<file path="config.mk">
export PLATFORM = asap7
export DESIGN_NAME = addsub_seq
export DESIGN_NICKNAME = d
export VERILOG_FILES = /design/src/rtl/addsub_pkg.sv /design/src/rtl/addsub_chunk.sv /design/src/rtl/addsub_seq.sv
export SDC_FILE = /design/constraint.sdc
export NUM_CORES = 1
export LEC_CHECK = 0
export ABC_AREA = 1
export BUFFER_PORTS_ARGS = -buffer_cell BUFx3_ASAP7_75t_R
export CORE_MARGIN = 1
export CORE_UTILIZATION = 62
export CORNER = TC
export DETAILED_ROUTE_END_ITERATION = 16
export PLACE_DENSITY_LB_ADDON = 0.1
export SYNTH_ARGS = -nofsm -noshare
export SYNTH_HDL_FRONTEND = slang
export SYNTH_SLANG_ARGS = --single-unit
</file>
<file path="constraint.sdc">
# times in ps, capacitances in fF
create_clock -name clk -period 1030 [get_ports clk]
set_clock_uncertainty 20 [all_clocks]
set_input_delay 206 -clock clk [delete_from_list [all_inputs] [get_ports clk]]
set_output_delay 206 -clock clk [all_outputs]
set_load 1 [all_outputs]
</file>
<file path="src/rtl/addsub_pkg.sv">
// Shared types and constants for the multi-cycle adder/subtractor.
package addsub_pkg;

  typedef enum logic [1:0] {
    IDLE = 2'd0,
    RUN  = 2'd1,
    DONE = 2'd2
  } state_t;

  localparam logic OP_ADD = 1'b0;
  localparam logic OP_SUB = 1'b1;

endpackage

</file>
<file path="src/rtl/addsub_chunk.sv">
// Combinational CHUNK-bit ripple-carry adder built from full-adder cells.
module addsub_chunk #(
  parameter int CHUNK = 8
) (
  input  logic [CHUNK-1:0] a,
  input  logic [CHUNK-1:0] b,
  input  logic             cin,
  output logic [CHUNK-1:0] sum,
  output logic             cout
);

  logic [CHUNK:0] w_carry;

  assign w_carry[0] = cin;

  for (genvar gi = 0; gi < CHUNK; gi++) begin : g_fa
    assign sum[gi]       = a[gi] ^ b[gi] ^ w_carry[gi];
    assign w_carry[gi+1] = (a[gi] & b[gi]) | (w_carry[gi] & (a[gi] ^ b[gi]));
  end

  assign cout = w_carry[CHUNK];

endmodule

</file>
<file path="src/rtl/addsub_seq.sv">
// Multi-cycle WIDTH-bit add/sub: one CHUNK-bit slice per RUN cycle through a
// single reused ripple adder, with valid/ready handshakes on both sides.
module addsub_seq
  import addsub_pkg::*;
#(
  parameter int WIDTH = 32,
  parameter int CHUNK = 8
) (
  input  logic             clk,
  input  logic             rst,
  input  logic             in_valid,
  output logic             in_ready,
  input  logic [WIDTH-1:0] a,
  input  logic [WIDTH-1:0] b,
  input  logic             sub,
  output logic             out_valid,
  input  logic             out_ready,
  output logic [WIDTH-1:0] result,
  output logic             flag_c,
  output logic             flag_v,
  output logic             flag_z,
  output logic             flag_n
);

  localparam int NCHUNK = WIDTH / CHUNK;
  localparam int CNT_W  = (NCHUNK > 1) ? $clog2(NCHUNK) : 1;
  localparam logic [CNT_W-1:0] LAST_CNT = CNT_W'(NCHUNK - 1);

  state_t           r_state;
  state_t           w_state_next;
  logic [CNT_W-1:0] r_cnt;
  logic [WIDTH-1:0] r_a;
  logic [WIDTH-1:0] r_b;
  logic [WIDTH-1:0] r_result;
  logic             r_carry;
  logic             r_flag_c;
  logic             r_flag_v;
  logic             r_flag_z;
  logic             r_flag_n;

  logic [CHUNK-1:0] w_a_chunk;
  logic [CHUNK-1:0] w_b_chunk;
  logic [CHUNK-1:0] w_sum;
  logic             w_cout;
  logic [WIDTH-1:0] w_result_next;
  logic             w_last;

  assign w_last = (r_cnt == LAST_CNT);

  // Constant-index slice mux keeps the chunk select free of variable part-selects.
  always_comb begin
    w_a_chunk = '0;
    w_b_chunk = '0;
    for (int i = 0; i < NCHUNK; i++) begin
      if (r_cnt == CNT_W'(i)) begin
        w_a_chunk = r_a[i*CHUNK +: CHUNK];
        w_b_chunk = r_b[i*CHUNK +: CHUNK];
      end
    end
  end

  addsub_chunk #(
    .CHUNK (CHUNK)
  ) u_chunk (
    .a    (w_a_chunk),
    .b    (w_b_chunk),
    .cin  (r_carry),
    .sum  (w_sum),
    .cout (w_cout)
  );

  // Full result as it will look after this cycle, so flags see the final chunk.
  always_comb begin
    w_result_next = r_result;
    for (int i = 0; i < NCHUNK; i++) begin
      if (r_cnt == CNT_W'(i)) begin
        w_result_next[i*CHUNK +: CHUNK] = w_sum;
      end
    end
  end

  always_ff @(posedge clk) begin
    if (rst) begin
      r_state <= IDLE;
    end else begin
      r_state <= w_state_next;
    end
  end

  always_comb begin
    w_state_next = r_state;
    case (r_state)
      IDLE:    if (in_valid) w_state_next = RUN;
      RUN:     if (w_last) w_state_next = DONE;
      DONE:    if (out_ready) w_state_next = IDLE;
      default: w_state_next = IDLE;
    endcase
  end

  always_ff @(posedge clk) begin
    if (rst) begin
      r_cnt    <= '0;
      r_a      <= '0;
      r_b      <= '0;
      r_result <= '0;
      r_carry  <= 1'b0;
      r_flag_c <= 1'b0;
      r_flag_v <= 1'b0;
      r_flag_z <= 1'b0;
      r_flag_n <= 1'b0;
    end else begin
      case (r_state)
        IDLE: begin
          if (in_valid) begin
            // Subtraction becomes A + ~B + 1: invert B here, seed the carry with 1.
            r_a     <= a;
            r_b     <= b ^ {WIDTH{sub}};
            r_carry <= (sub == OP_SUB);
            r_cnt   <= '0;
          end
        end
        RUN: begin
          r_result <= w_result_next;
          r_carry  <= w_cout;
          r_cnt    <= r_cnt + CNT_W'(1);
          if (w_last) begin
            r_flag_c <= w_cout;
            r_flag_v <= (r_a[WIDTH-1] == r_b[WIDTH-1]) &&
                        (w_result_next[WIDTH-1] != r_a[WIDTH-1]);
            r_flag_z <= (w_result_next == '0);
            r_flag_n <= w_result_next[WIDTH-1];
          end
        end
        default: ;
      endcase
    end
  end

  assign in_ready  = (r_state == IDLE);
  assign out_valid = (r_state == DONE);
  assign result    = r_result;
  assign flag_c    = r_flag_c;
  assign flag_v    = r_flag_v;
  assign flag_z    = r_flag_z;
  assign flag_n    = r_flag_n;

endmodule

</file>
<file path="asap7_excerpts/config.mk">
# From asap7/config.mk (excerpt)
# The design's config.mk overrides what is set with ?=.
export DONT_USE_CELLS          = *x1p*_ASAP7* *xp*_ASAP7*
export DONT_USE_CELLS          += SDF* ICG*
export IO_PLACER_H             ?= M4
export IO_PLACER_V             ?= M5
export PLACE_DENSITY ?= 0.60
export MIN_ROUTING_LAYER       ?= M2
export MIN_CLK_ROUTING_LAYER   ?= M4
export MAX_ROUTING_LAYER       ?= M7
</file>
<file path="asap7_excerpts/tech.lef">
# From asap7/lef/asap7_tech_1x_201209.lef (excerpt)
LAYER M2
  TYPE ROUTING ;
  DIRECTION HORIZONTAL ;
  WIDTH 0.018 ;
  PITCH 0.045 0.036 ;
END M2
LAYER M3
  TYPE ROUTING ;
  DIRECTION VERTICAL ;
  PITCH 0.036 ;
  WIDTH 0.018 ;
END M3
LAYER M4
  TYPE ROUTING ;
  DIRECTION HORIZONTAL ;
  PITCH 0.048 ;
  WIDTH 0.024 ;
END M4
LAYER M5
  TYPE ROUTING ;
  DIRECTION VERTICAL ;
  PITCH 0.048 ;
  WIDTH 0.024 ;
END M5
LAYER M6
  TYPE ROUTING ;
  DIRECTION HORIZONTAL ;
  PITCH 0.064 ;
  WIDTH 0.032 ;
END M6
LAYER M7
  TYPE ROUTING ;
  DIRECTION VERTICAL ;
  PITCH 0.064 ;
  WIDTH 0.032 ;
  TYPE ROUTING ;
  DIRECTION VERTICAL ;
END M7
# From asap7/lef/asap7sc7p5t_28_R_1x_220121a.lef (excerpt)
SITE asap7sc7p5t
  CLASS CORE ;
  SIZE 0.054 BY 0.270 ;
END asap7sc7p5t
</file>
<file path="asap7_excerpts/setRC.tcl">
# From asap7/setRC.tcl (excerpt)
# kohm/um and fF/um, for estimates until the routed wires are extracted.
set_layer_rc -layer M2 -resistance 4.62311E-02 -capacitance 1.84542E-01
set_layer_rc -layer M3 -resistance 3.63251E-02 -capacitance 1.53955E-01
set_layer_rc -layer M4 -resistance 2.03083E-02 -capacitance 1.89434E-01
set_layer_rc -layer M5 -resistance 1.93005E-02 -capacitance 1.71593E-01
set_layer_rc -layer M6 -resistance 1.18619E-02 -capacitance 1.76146E-01
set_layer_rc -layer M7 -resistance 1.25311E-02 -capacitance 1.47030E-01
set_wire_rc -signal -resistance 3.23151E-02 -capacitance 1.73323E-01
set_wire_rc -clock -resistance 5.13971E-02 -capacitance 1.44549E-01
</file>
<file path="asap7_excerpts/cells.lib">
/* An excerpt, not the whole library; the values are those that the flow read. It holds, for a
   selection of cell families, the type with the most total area after synthesis of run 1. It also
   covers part of the worst setup path after layout of run 1. Delay tables are given for some arcs
   of that path, cut to the rows and columns near its slews and loads. Where several tables fit an
   arc's edges, the slowest sets its delay; tables that set no delay on this path are left out. All
   files have the units and conditions of the first. Other cells, attributes and tables are omitted.
   */
/* asap7/lib/NLDM/asap7sc7p5t_AO_RVT_TT_nldm_211120.lib.gz */
library (asap7sc7p5t_AO_RVT_TT_nldm_211120) {
  delay_model : table_lookup;
  capacitive_load_unit (1,ff);
  leakage_power_unit : "1pW";
  time_unit : "1ps";
  voltage_unit : "1V";
  nom_temperature : 25;
  nom_voltage : 0.7;
  operating_conditions (PVT_0P7V_25C) {
    process : 1;
    temperature : 25;
    voltage : 0.7;
  }
  lu_table_template (delay_template_7x7_x1) {
    variable_1 : input_net_transition;
    variable_2 : total_output_net_capacitance;
  }
  cell (AO22x1_ASAP7_75t_R) {
    area : 0.13122;
    pin (Y) {
      direction : output;
      function : "(A1 * A2) + (B1 * B2)";
      timing () {
        related_pin : "A2";
        timing_sense : positive_unate;
        timing_type : combinational;
        when : "(A1 * !B1 * B2)";
        cell_fall (delay_template_7x7_x1) {
          index_1 ("40, 80");
          index_2 ("0.72, 1.44");
          values ( \
            "33.1199, 36.4404", \
            "40.1289, 43.6502" \
          );
        }
      }
    }
    pin (A1) {
      direction : input;
      capacitance : 0.373286;
    }
    pin (A2) {
      direction : input;
      capacitance : 0.408576;
    }
    pin (B1) {
      direction : input;
      capacitance : 0.396932;
    }
    pin (B2) {
      direction : input;
      capacitance : 0.423442;
    }
  }
}
/* asap7/lib/NLDM/asap7sc7p5t_INVBUF_RVT_TT_nldm_220122.lib.gz */
library (asap7sc7p5t_INVBUF_RVT_TT_nldm_211120) {
  cell (INVx1_ASAP7_75t_R) {
    area : 0.04374;
    leakage_power () {
      value : 51.1588;
    }
    pin (Y) {
      direction : output;
      function : "!A";
    }
    pin (A) {
      direction : input;
      capacitance : 0.619928;
    }
  }
}
/* asap7/lib/NLDM/asap7sc7p5t_OA_RVT_TT_nldm_211120.lib.gz */
library (asap7sc7p5t_OA_RVT_TT_nldm_211120) {
  cell (OA21x2_ASAP7_75t_R) {
    area : 0.10206;
    leakage_power () {
      value : 177.822;
    }
    pin (Y) {
      direction : output;
      function : "(A1 * B) + (A2 * B)";
    }
    pin (A1) {
      direction : input;
      capacitance : 0.554684;
    }
    pin (A2) {
      direction : input;
      capacitance : 0.584891;
    }
    pin (B) {
      direction : input;
      capacitance : 0.572654;
    }
  }
}
/* asap7/lib/NLDM/asap7sc7p5t_SEQ_RVT_TT_nldm_220123.lib */
library (asap7sc7p5t_SEQ_RVT_TT_nldm_220123) {
  cell (DFFHQNx1_ASAP7_75t_R) {
    area : 0.2916;
    leakage_power () {
      value : 229.737;
    }
    pin (QN) {
      direction : output;
      function : "IQN";
    }
    pin (CLK) {
      direction : input;
      capacitance : 0.474736;
    }
    pin (D) {
      direction : input;
      capacitance : 0.558822;
    }
    ff (IQN,IQNN) {
      clocked_on : "CLK";
      next_state : "!D";
    }
  }
}
/* asap7/lib/NLDM/asap7sc7p5t_SIMPLE_RVT_TT_nldm_211120.lib.gz */
library (asap7sc7p5t_SIMPLE_RVT_TT_nldm_211120) {
  lu_table_template (delay_template_7x7_x1) {
    variable_1 : input_net_transition;
    variable_2 : total_output_net_capacitance;
  }
  cell (FAx1_ASAP7_75t_R) {
    area : 0.20412;
    pin (CON) {
      direction : output;
      function : "(!A * !B) + (!A * !CI) + (!B * !CI)";
    }
    pin (SN) {
      direction : output;
      function : "(A * B * !CI) + (A * !B * CI) + (!A * B * CI) + (!A * !B * !CI)";
      timing () {
        related_pin : "CI";
        timing_sense : positive_unate;
        timing_type : combinational;
        when : "(!A * B)";
        cell_fall (delay_template_7x7_x1) {
          index_1 ("10, 20");
          index_2 ("5.76, 11.52, 23.04");
          values ( \
            "132.937, 240.497, 455.188", \
            "136.04, 243.568, 458.322" \
          );
        }
      }
    }
    pin (A) {
      direction : input;
      capacitance : 1.82696;
    }
    pin (B) {
      direction : input;
      capacitance : 1.99671;
    }
    pin (CI) {
      direction : input;
      capacitance : 1.49446;
    }
  }
  cell (NAND2x2_ASAP7_75t_R) {
    area : 0.1458;
    pin (Y) {
      direction : output;
      function : "(!A) + (!B)";
      timing () {
        related_pin : "A";
        timing_sense : negative_unate;
        timing_type : combinational;
        cell_rise (delay_template_7x7_x1) {
          index_1 ("80, 160, 320");
          index_2 ("2.88, 5.76, 11.52, 23.04");
          values ( \
            "34.6813, 43.8463, 58.3173, 81.7271", \
            "47.9293, 60.3941, 80.5302, 110.895", \
            "67.1518, 84.3181, 111.403, 153.341" \
          );
        }
      }
    }
    pin (A) {
      direction : input;
      capacitance : 1.92205;
    }
    pin (B) {
      direction : input;
      capacitance : 2.03952;
    }
  }
  cell (NOR2x1_ASAP7_75t_R) {
    area : 0.08748;
    pin (Y) {
      direction : output;
      function : "(!A * !B)";
      timing () {
        related_pin : "B";
        timing_sense : negative_unate;
        timing_type : combinational;
        cell_fall (delay_template_7x7_x1) {
          index_1 ("10, 20, 40");
          index_2 ("0.72, 1.44, 2.88");
          values ( \
            "9.06089, 11.5417, 16.4448", \
            "11.6821, 14.8341, 19.867", \
            "15.2783, 19.5744, 26.2043" \
          );
        }
      }
    }
    pin (A) {
      direction : input;
      capacitance : 1.00136;
    }
    pin (B) {
      direction : input;
      capacitance : 1.01718;
    }
  }
}
</file>
# Cells and area after synthesis of run 1, for the excerpt's cell types
# synth_cells_by_type
cell,n,area_um2
DFFHQNx1,105,30.618
OA21x2,94,9.594
INVx1,122,5.336
NOR2x1,30,2.624
AO22x1,16,2.100
FAx1,8,1.633
NAND2x2,2,0.292
other types (23),313,34.103
all cells,690,86.299

# Worst setup path after layout of run 1, arc by arc
# Extracted parasitics: loads include the wires, and delays are computed at the effective capacitance, not at the whole load.
# layout_path_start
kind,register to register
launch_clock_arrival_ps,66.4
# layout_path_arcs
cell,arc,edges,wire_delay_in_ps,in_slew_ps,load_cap_fF,arc_delay_ps
DFFHQNx1,CLK -> QN,rise -> fall,0.0,30.2,15.26,111.4
NAND2x2,A -> Y,fall -> rise,1.4,120.2,10.24,64.8
INVx2,A -> Y,rise -> fall,1.0,79.7,11.76,45.1
AO22x1,A2 -> Y,fall -> fall,3.3,59.8,0.63,36.1
AO221x1,C -> Y,fall -> fall,0.1,11.4,2.03,36.9
FAx1,B -> CON,fall -> rise,0.1,23.0,0.66,25.6
INVx1,A -> Y,rise -> fall,0.0,34.6,2.00,19.0
FAx1,A -> CON,fall -> rise,0.2,22.1,0.84,25.5
INVx1,A -> Y,rise -> fall,0.1,36.4,1.88,18.9
FAx1,A -> CON,fall -> rise,0.1,21.7,0.68,24.1
INVx1,A -> Y,rise -> fall,0.0,34.1,2.02,18.9
FAx1,A -> CON,fall -> rise,0.2,22.0,0.67,24.0
(+3 left out),-,-,-,-,-,-
FAx1,A -> CON,fall -> rise,0.1,21.5,0.66,23.8
INVx1,A -> Y,rise -> fall,0.0,33.8,1.63,17.2
FAx1,CI -> CON,fall -> rise,0.1,19.3,0.67,22.4
INVx1,A -> Y,rise -> fall,0.0,34.3,1.60,17.2
FAx1,CI -> SN,fall -> fall,0.1,19.2,6.99,154.5
NAND3x1,C -> Y,fall -> rise,1.1,165.2,1.16,56.0
NAND2x1,B -> Y,rise -> fall,0.1,53.2,1.75,19.8
AND2x2,A -> Y,fall -> fall,0.1,24.1,1.03,25.9
NAND2x1,B -> Y,fall -> rise,0.1,8.8,1.14,11.4
NOR2x1,B -> Y,rise -> fall,0.1,19.9,1.09,13.2
NAND2x1,B -> Y,fall -> rise,0.1,15.7,1.06,13.5
OAI21x1,A2 -> Y,rise -> fall,0.1,16.7,0.70,10.4
# layout_path_end
t_arrival_ps,972.5
required_time_ps,1078.1
path_slack_ps,105.7

==> impl_results.md, run 1 <==
- Status: finished, final reports clean
- Fill count: 743
- Critical Path Stages: 26
- Net count, final: approximately 840
- Max incr delay on CP: between 150 and 200 ps
- Fraction of layout cells with a size suffix above 1: 0.4334
- Die area: about 190 um2
- Syn. warnings: 1
- CP Launch Type: flop
- # rows: between 40 and 50
- Register area share after synthesis: 0.3548
- Slowest-stage cell, CP: FAx1
- Crit-path leading delay family: adder cells
- M4 GRT Util: 0.02796
- R2R depth: 26
- Root Driver: BUFx4
- Final hold vios: 0
- Die width: roughly 14 um
- Hold Buf Count CTS: 0
- Hold crit path type: reg -> reg
- Num CTS Buffers: 9
- 1st-pass router iterations: 4
- Post-synthesis xor/xnor area fraction: 0.05947
- Leak pwr: about 87 nW
- Post-detailed-placement half-perimeter wirelength: 1290 um
- Async S/R FF share, synth: 0
- Adder-cell area share of the yosys netlist: 0.01892
- Largest net degree at the start of global routing: slightly below 100
- Post-CTS sizing: 0
- Crit-path most repeated cell: FAx1
- M2 GRT Util: 0.2296
- Skew-Pair Late Insertion Delay: a little under 70 ps
- Core Area: 136.0 um2
- Routed Antenna Nets: 0
- Final setup viols: 0
- # DRC: 0
- Busiest grt layer: M3
- Top post-synthesis cells by area: DFFHQNx1, OA21x2, OA211x2
- Complex-gate fraction of the synthesized area: 0.3203
- Critical path origin: r_cnt[1]
- M4 wire length: roughly 130 um
- Fin crit period: between 900 and 1000 ps
- Clock sinks: between 100 and 150
- Unrepaired setup endpoints after global routing: false
- Final Slew Violations: 0
- Clock-pin slew on the worst setup and hold paths: slightly above 30 ps
- CP Data Required Time: ~1100 ps
- Worst path bufs/invs: 8
- Ant. Diodes: 0
- Max Clk Rate: about 1100 MHz
- WL M2: approximately 620 um
- H-Tree Depth: 3
- Syn-to-layout area delta: 11.34%
- First-pass GRT wire length: about 2700 um
- Post-CTS setup buffer count: 0
- PortBufs: ~110
- CTS tree: built
- Die height: 13.80 um
- Period utilisation layout: 0.8974
- CTS max path bufs: 2
- Routed wire length: 1694 um
- Largest family of logic cells by synthesized area: compound AO/OA/AOI/OAI gates
- Simple-Gate Fraction of Synth Area: 0.1306
- Worst setup EP type: flop
- Worst setup endpoint: flag_z
- Post-Syn Instances: 690
- Ys flop type: DFFHQNx1
- PD cells: between 3000 and 4000 nW/um2
- Gpl congestion: 0.5922
- Synth top area share: 0.3548
- Wire length on M3: slightly below 900 um
- Drt via density: ~7
- Max cap viols: 0
- Via count: about 6000
- Fin Hold WS: 32.57 ps
- RR Endpoint: flag_z
- Max Fanout on Critical Path: 17
- Post-Syn Area per Cell: roughly 0.13 um2
- Setup TNS: 0 ps
- DR iter-0 viols: ~130
- Least-Margin Pin Slew: about 250 ps
- Grt total ovfl: 0
- Synth Net Count: between 700 and 800
- Synth area leader: DFFHQNx1
- Critical path class: reg -> reg
- Crit path DAT: a little under 1000 ps
- Seq cells post-synth: about 110
- Worst Hold Launch: flag_c
- Num ports: between 100 and 150
- Netlist cell types: 30
- Initial core utilization: 0.6343
- Vias in the first global route: between 5000 and 6000
- M3 track demand over resource: 0.2338
- Setup slack, reg-to-reg: between 100 and 150 ps
- GRT Util Overall: 0.1095
- Mapped cell area: 86.30 um2
- Worst r2r src: r_cnt[1]
- Max transition margin: 0.2232
- Maximum vdd drop: approximately 1400 uV
- Routed wire per std cell: around 2 um
how the worst min path moves through the flow:
stage,endpoint,cells after the start
floorplan,flag_c,1
global placement,flag_c,1
detailed placement,flag_c,1
CTS,flag_c,1
global route,flag_c,1
finish,flag_c,1
power breakdown:
group	leakage [nW]	switching [mW]	internal, mW
Clock	2.17	0.0401	0.0281
Sequential	23.6	0.00430	0.132
Combinational	61.1	0.0528	0.0440
kinds of logic after synthesis:
| logic type | after synthesis |
|---|---|
| AND/OR/NAND/NOR | 116 |
| AO/OA/AOI/OAI | 250 |
| buffers and inverters | 179 |
| adder cells (fa/ha/maj) | 8 |
| flip-flops | 105 |
| XOR/XNOR | 32 |
through the flow:
step | instance area [um2] | instances | setup slack (ps) | power, mW | utilization
3_5_place_dp | 94.32 | 836 | 109.7 | 0.2378 | 0.6933
2_1_floorplan | 86.30 | 690 | 338.7 | 0.2211 | -
4_1_cts | 96.08 | 852 | 107.3 | 0.3011 | 0.7062
3_3_place_gp | 94.32 | 836 | 128.0 | 0.2370 | 0.6933
5_1_grt | 96.08 | 852 | 67.90 | 0.3096 | 0.7062
6_report | 96.08 | 852 | 105.7 | 0.3014 | 0.7062
flip-flops by register name, summed over array words and instances (netlist names):
register and cells:
r_a 32, flag_c 1, flag_v 1, flag_z 1
flag_n 1, r_carry 1, r_state 2, result 32
r_cnt 2, r_b 32
worst register-to-register path, stage by stage, from the launching register on:
cell and delay [ps]:
DFFHQNx1 111, NAND2x2 66, INVx2 46, AO22x1 39, AO221x1 37, FAx1 26
INVx1 19, FAx1 26, INVx1 19, FAx1 24, INVx1 19, FAx1 24
INVx1 19, FAx1 24, INVx1 19, FAx1 24, INVx1 17, FAx1 23
INVx1 17, FAx1 155, NAND3x1 57, NAND2x1 20, AND2x2 26, NAND2x1 12
NOR2x1 13, NAND2x1 14, OAI21x1 10
synthesized netlist by cell type, types with 4 or more instances:
| master | instances |
|---|---|
| AND2x2 | 8 |
| AO21x1 | 32 |
| AO221x1 | 4 |
| AO22x1 | 16 |
| AOI21x1 | 20 |
| BUFx2 | 39 |
| BUFx3 | 6 |
| DFFHQNx1 | 105 |
| FAx1 | 8 |
| INVx1 | 122 |
| INVx2 | 4 |
| NAND2x1 | 55 |
| NAND3x1 | 12 |
| NOR2x1 | 30 |
| OA211x2 | 49 |
| OA21x2 | 94 |
| OA22x2 | 12 |
| OAI21x1 | 20 |
| OR3x1 | 4 |
| XNOR2x2 | 32 |
cells in the final DEF (no fill, tap or decap), drive strengths merged, types with 4 or more instances in the layout:
| cell type | instances |
|---|---|
| INV | 131 |
| OA22 | 12 |
| NAND2 | 57 |
| OA211 | 49 |
| OA21 | 94 |
| AO22 | 16 |
| BUF | 124 |
| AOI21 | 20 |
| NOR2 | 31 |
| AND2 | 8 |
| OR3 | 4 |
| XNOR2 | 32 |
| OAI21 | 20 |
| FA | 8 |
| NAND3 | 12 |
| DFFHQN | 105 |
| AO21 | 32 |
| AO221 | 4 |
layout make-up:
cell class | count | area, um2 | area share
Multi-Input combinational cell | 406 | 45.68 | 0.4754
Sequential cell | 105 | 30.62 | 0.3187
Timing Repair Buffer | 111 | 9.769 | 0.1017
Inverter | 128 | 5.745 | 0.05979
Tap cell | 86 | 2.508 | 0.02610
Clock buffer | 13 | 1.516 | 0.01578
Clock inverter | 3 | 0.2479 | 0.002580
routing by layer:
layer	up-vias	share of wire
M5	0	0.043
M6	0	0
M2	3195	0.37
M4	72	0.077
M3	329	0.51
M7	-	0
M1	2379	-
Power figures use the tool's default switching activity.
==> run 2, diff against run 1 <==
CTS_CLUSTER_DIAMETER = 15   (was not set)
PLACE_DENSITY = 0.84   (was not set)
PLACE_DENSITY_LB_ADDON = not set   (was 0.1)
SYNTH_HIERARCHICAL = 1   (was not set)
SYNTH_MINIMUM_KEEP_SIZE = 0   (was not set)
==> run 2 against run 1 <==
Via count shrank 0.54%. Total power grew 8.7%. Final cell count shrank 0.23%. Critical path depth is the same. Worst setup slack gained 55 ps. Area after synthesis grew 1.6%. Largest power group unchanged.
==> impl_results.md, run 2 <==
- Leak pwr: a little under 90 nW
- Max incr delay on CP: about 140 ps
- Worst setup EP type: flop
- CTS tree: built
- Most common cell after layout, fill and taps aside: OA21x2
- Least-Margin Pin Slew: ~240 ps
- First-pass GRT wire length: roughly 2700 um
- Register area share after synthesis: 0.3491
- Setup TNS: 0 ps
- # rows: between 40 and 50
- Utilization after layout: 0.7099
- PortBufs: between 100 and 150
- Mapped cell area: roughly 88 um2
- Final setup margin: about 160 ps
- Most common cell in the netlist: OA21x2
- Root Driver: BUFx4
- Gpl congestion: 0.5935
- 1st-pass router iterations: 4
- Ant. Diodes: 0
- Post-Syn Area per Cell: between 0.1 and 0.15 um2
- Wire length on M3: approximately 830 um
- Via count: 5943
- Dpl cells: 834
- Routed wire length: 1624 um
- Worst Hold Launch: flag_z
- Largest net degree at the start of global routing: between 70 and 80
- Most frequent cells in the layout: OA21x2, INVx1, BUFx3, DFFHQNx1, NAND2x1
- DR iter-0 viols: 149
- Seq cells post-synth: roughly 110
- Fin crit period: around 870 ps
- Critical path origin: r_cnt[1]
- Max transition margin: 0.2572
- Post-CTS sizing: 0
- Core Area: around 140 um2
- # DRC: 0
- Net count, final: 836
- Final setup viols: 0
- Netlist cell types: 31
- Clock-pin slew on the worst setup and hold paths: about 32 ps
- Num ports: roughly 110
- CTS max path bufs: 2
- WL M2: between 500 and 600 um
- Slowest-stage cell, CP: DFFHQNx2
- Die area: around 190 um2
- Routed Antenna Nets: 0
- Initial core utilization: 0.6387
- Clock sinks: roughly 110
- Top post-synthesis cells by area: DFFHQNx1, OA21x2, XNOR2x2
- Synth top area share: 0.3491
- Placed Area: ~95 um2
- CP Data Required Time: about 1100 ps
- Worst r2r src: r_cnt[1]
- H-Tree Depth: 3
- Status: finished, final reports clean
- CP Launch Type: flop
- Layout Cells excl Fill: between 800 and 900
- Die width: between 10 and 15 um
- Synth area leader: DFFHQNx1
- Design area: approximately 97 um2
- Grt total ovfl: 0
- Crit path DAT: approximately 900 ps
- Num CTS Buffers: 9
- Ys flop type: DFFHQNx1
- Skew-Pair Late Insertion Delay: between 60 and 70 ps
- Period utilisation layout: 0.8438
- Drt via density: 6.992
- Max Clk Rate: about 1200 MHz
- Unrepaired setup endpoints after global routing: false
- Synth Net Count: 769
- Routed wire per std cell: 1.911 um
- Post-CTS setup buffer count: 0
- Syn. warnings: 33
- Fraction of layout cells with a size suffix above 1: 0.4686
- Syn-to-layout area delta: 11.14%
- Die height: 13.89 um
- Final Slew Violations: 0
- Post-detailed-placement half-perimeter wirelength: 1253 um
- Final hold vios: 0
- Async S/R FF share, synth: 0
- Critical path class: reg -> reg
- Vias in the first global route: ~5700
- Max Fanout on Critical Path: 29
- Hold Buf Count CTS: 0
- PD cells: about 3400 nW/um2
- Max cap viols: 0
- Hold crit path type: reg -> reg
- GRT Util Overall: 0.1058
- Maximum vdd drop: ~1600 uV
- Synth cell count leaders: OA21x2, INVx1, DFFHQNx1
- Dpl ws: between 150 and 200 ps
- Post-Syn Instances: 692
- M4 wire length: between 100 and 150 um
[run 2: through the flow]
stage                     power, mW  hold WS (ps)
after floorplan              0.2286         42.60
after global placement       0.2402         47.16
after detailed placement     0.2415         46.83
after CTS                    0.3277         46.36
after global routing         0.3363         50.78
final                        0.3276         47.23
[run 2: worst max-delay path: cells and delay by family (launching register included)]
family / cells / cell delay (ps)
adders and majority gates: 8 / 274
buffers and inverters: 9 / 181
and+or+nand+nor: 7 / 171
DFF: 1 / 140
AOI/OAI and AO/OA: 2 / 63
[run 2: cell type report]
cell class	count	area [um2]
inverter	136	6.561
sequential	105	30.63
clock inverter	2	0.3937
tap	86	2.508
fill	721	39.83
timing repair buffer	109	9.535
clock buffer	14	2.464
multi-input combinational	398	45.37
[run 2: logic make-up (layout without fill, tap and decap cells)]
logic type,count (synthesis),count (layout),share of synthesized area
and+or+nand+nor,107,107,0.1247
buffers and inverters,189,261,0.1335
DFF,105,105,0.3491
adders and majority gates,8,8,0.01862
AOI/OAI and AO/OA,251,251,0.3155
xor gates and xnor gates,32,32,0.05852
[run 2: worst paths after layout]
| path | cells past startpoint | to | slack (ps) |
|---|---|---|---|
| setup / recovery | 26 | flag_z | 161 |
| hold / removal | 2 | flag_z | 47 |
| setup reg to reg | 26 | flag_z | 161 |
| hold reg to reg | 2 | flag_z | 47 |
[run 2: report_power, final]
group          total (mW)  switching (mW)  internal [mW]
Combinational      0.0996          0.0549         0.0446
Clock              0.0908          0.0415         0.0493
Sequential          0.137         0.00498          0.132
Total               0.328           0.101          0.226
[run 2: routing by layer]
metal	track usage	share of wire
M2	0.2284	0.36
M3	0.2232	0.51
M4	0.03098	0.091
M5	0.03168	0.036
M6	0	0
M7	0	0
==> run 3, diff against run 2 <==
ABC_AREA = 0   (was 1)
CORE_UTILIZATION = 57   (was 62)
PLACE_DENSITY = 0.79   (was 0.84)
clock period = 800 ps   (was 1030 ps; I/O delays follow)
==> run 3 against run 2 <==
Core utilization decreased by 6.1 points. Synthesized cell count decreased by 5.9%. Die area increased by 2.5%. Clock power increased by 4.5%. Final area decreased by 4.8%. Worst hold slack improved by 3.8 ps. Critical path type unchanged. Largest cell class unchanged. Largest power group unchanged.
==> impl_results.md, run 3 <==
- Final Slew Violations: 0
- Worst Hold Launch: flag_n
- Die height: roughly 14 um
- Final hold vios: 0
- CTS max path bufs: 2
- Setup TNS: 0 ps
- Worst setup EP type: flop
- Worst hold endpoint: flag_n
- Ys flop type: DFFHQNx1
- Seq cells post-synth: ~110
- Final setup margin: about 27 ps
- Worst r2r src: r_cnt[0]
- PD cells: approximately 4100 nW/um2
- Post-Syn Instances: 651
- Most frequent cells in the layout: OA211x2, BUFx3, DFFHQNx1, AO21x1, INVx1
- Register area share after synthesis: 0.3688
- Num CTS Buffers: 9
- Die width: around 14 um
- Max Clk Rate: roughly 1300 MHz
- Core Area: 143.1 um2
- Setup slack, reg-to-reg: around 27 ps
- Post-CTS setup buffer count: 0
- Max Fanout on Critical Path: 23
- Most common cell in the netlist: OA211x2
- Net count, final: approximately 800
- Unrepaired setup endpoints after global routing: false
- Routed wire length: 1671 um
- Vias in the first global route: ~5400
- Drt via density: slightly above 7
- Post-CTS sizing: 0
- Synth Net Count: between 700 and 800
- Fill count: approximately 730
- Critical path class: reg -> reg
- Final setup viols: 0
- Gpl congestion: around 0.6
- Crit path DAT: roughly 810 ps
- Syn-to-layout area delta: 11.75%
- Netlist cell types: around 40
- GRT Util Overall: 0.1045
- Fin crit period: 773.1 ps
- Via count: between 5000 and 6000
- RR Endpoint: flag_z
- Period utilisation layout: 0.9664
- Clock-pin slew on the worst setup and hold paths: ~32 ps
- Post-detailed-placement half-perimeter wirelength: 1230 um
- Maximum vdd drop: 1665 uV
- Most common cell after layout, fill and taps aside: OA211x2
- Async S/R FF share, synth: 0
- DR iter-0 viols: roughly 270
- Die area: between 150 and 200 um2
- Post-Syn Area per Cell: between 0.1 and 0.15 um2
- CP Launch Type: flop
- PortBufs: between 100 and 150
- Ant. Diodes: 0
- Least-Margin Pin Slew: about 270 ps
- Dpl ws: 28.62 ps
- Hold crit path type: reg -> reg
- R2R depth: 23
- Clock sinks: 105
- Root Driver: BUFx4
- Mapped cell area: ~83 um2
- CTS tree: built
- H-Tree Depth: 3
- First-pass GRT wire length: approximately 2600 um
- Skew-Pair Late Insertion Delay: 68 ps
- Leak pwr: ~86 nW
- Synth cell count leaders: OA211x2, DFFHQNx1, AO21x1
- Synth area leader: DFFHQNx1
- Hold Buf Count CTS: 0
- Num ports: around 110
- CP Data Required Time: between 800 and 900 ps
- Syn. warnings: 33
- Routed wire per std cell: roughly 2 um
- Largest net degree at the start of global routing: roughly 100
- Max cap viols: 0
- Hold depth: 2
- Synth top area share: 0.3688
- 1st-pass router iterations: 4
- Fraction of layout cells with a size suffix above 1: 0.4656
- Routed Antenna Nets: 0
- Grt total ovfl: 0
- Top post-synthesis cells by area: DFFHQNx1, OA211x2, AO21x1
- # rows: between 40 and 50
- Status: finished, final reports clean
- # DRC: 0
- Max transition margin: 0.1600
- Initial core utilization: 0.5803
[run 3: changes by cell type after synthesis, moves of 15 or more]
| cell | change |
|---|---|
| AO21x1 | +67 |
| AO22x1 | -15 |
| AOI21x1 | -18 |
| INVx1 | -36 |
| OA211x2 | +80 |
| OA21x2 | -114 |
| OAI21x1 | -23 |
| XNOR2x2 | -32 |
| XOR2x2 | +32 |
[run 3: through the flow]
stage	hold slack (ps)	power [mW]	utilization	instance area [um2]	cells
after CTS	51.50	0.3830	0.6485	92.77	814
after global routing	54.60	0.3935	0.6485	92.77	814
after detailed placement	51.90	0.2941	0.6347	90.80	798
after global placement	49.67	0.2926	0.6347	90.80	798
after floorplan	47.81	0.2751	-	83.02	651
final	51.01	0.3833	0.6485	92.77	814
[run 3: cells by family after synthesis]
kind of cell / synth area share
AOI/OAI and AO/OA: 0.2782
xor gates and xnor gates: 0.06182
adders and majority gates: 0.01967
buffers and inverters: 0.1159
DFF: 0.3688
and+or+nand+nor: 0.1556
[run 3: area by class of cell]
class	count	area, um2	area share
timing repair buffer	112	9.914	0.1069
inverter	98	4.899	0.05281
clock inverter	5	0.4082	0.004400
tap	88	2.566	0.02766
sequential	105	30.65	0.3303
clock buffer	11	1.560	0.01682
multi-input combinational	395	42.78	0.4611
[run 3: worst max path at each step]
stage                   from     end  cells after the start
finish              r_cnt[0]  flag_z                     23
floorplan           r_cnt[0]  flag_z                     28
global placement    r_cnt[0]  flag_z                     23
CTS                 r_cnt[0]  flag_z                     23
detailed placement  r_cnt[0]  flag_z                     23
global route        r_cnt[0]  flag_z                     23
[run 3: power by group]
| group | switching (mW) | total, mW | internal [mW] |
|---|---|---|---|
| Sequential | 0.00869 | 0.178 | 0.169 |
| Clock | 0.0539 | 0.0949 | 0.0410 |
| Combinational | 0.0563 | 0.111 | 0.0546 |
| Total | 0.119 | 0.383 | 0.264 |
[run 3: critical path, cell delays in order, from the launching register on]
cell      delay, ps
DFFHQNx3        105
BUFx3            54
NAND2x1          13
OA211x2          36
AO21x1           27
FAx1             33
INVx3            12
FAx1             30
INVx3            12
FAx1             31
INVx3            12
FAx1             30
INVx3            12
FAx1             31
INVx3            12
FAx1             31
INVx3            12
FAx1             59
INVx3            23
INVx2            20
AND5x2           42
OA222x2          33
AND5x1           38
AO32x2           29
[run 3: routing by layer]
| metal | global-route usage | routed length [um] | up-vias |
|---|---|---|---|
| M1 | - | - | 2319 |
| M2 | 0.2367 | 607 | 3104 |
| M3 | 0.2069 | 820 | 419 |
| M4 | 0.02772 | 170 | 73 |
| M5 | 0.03928 | 73 | 0 |
| M6 | 0 | 0 | 0 |
| M7 | 0 | 0 | - |
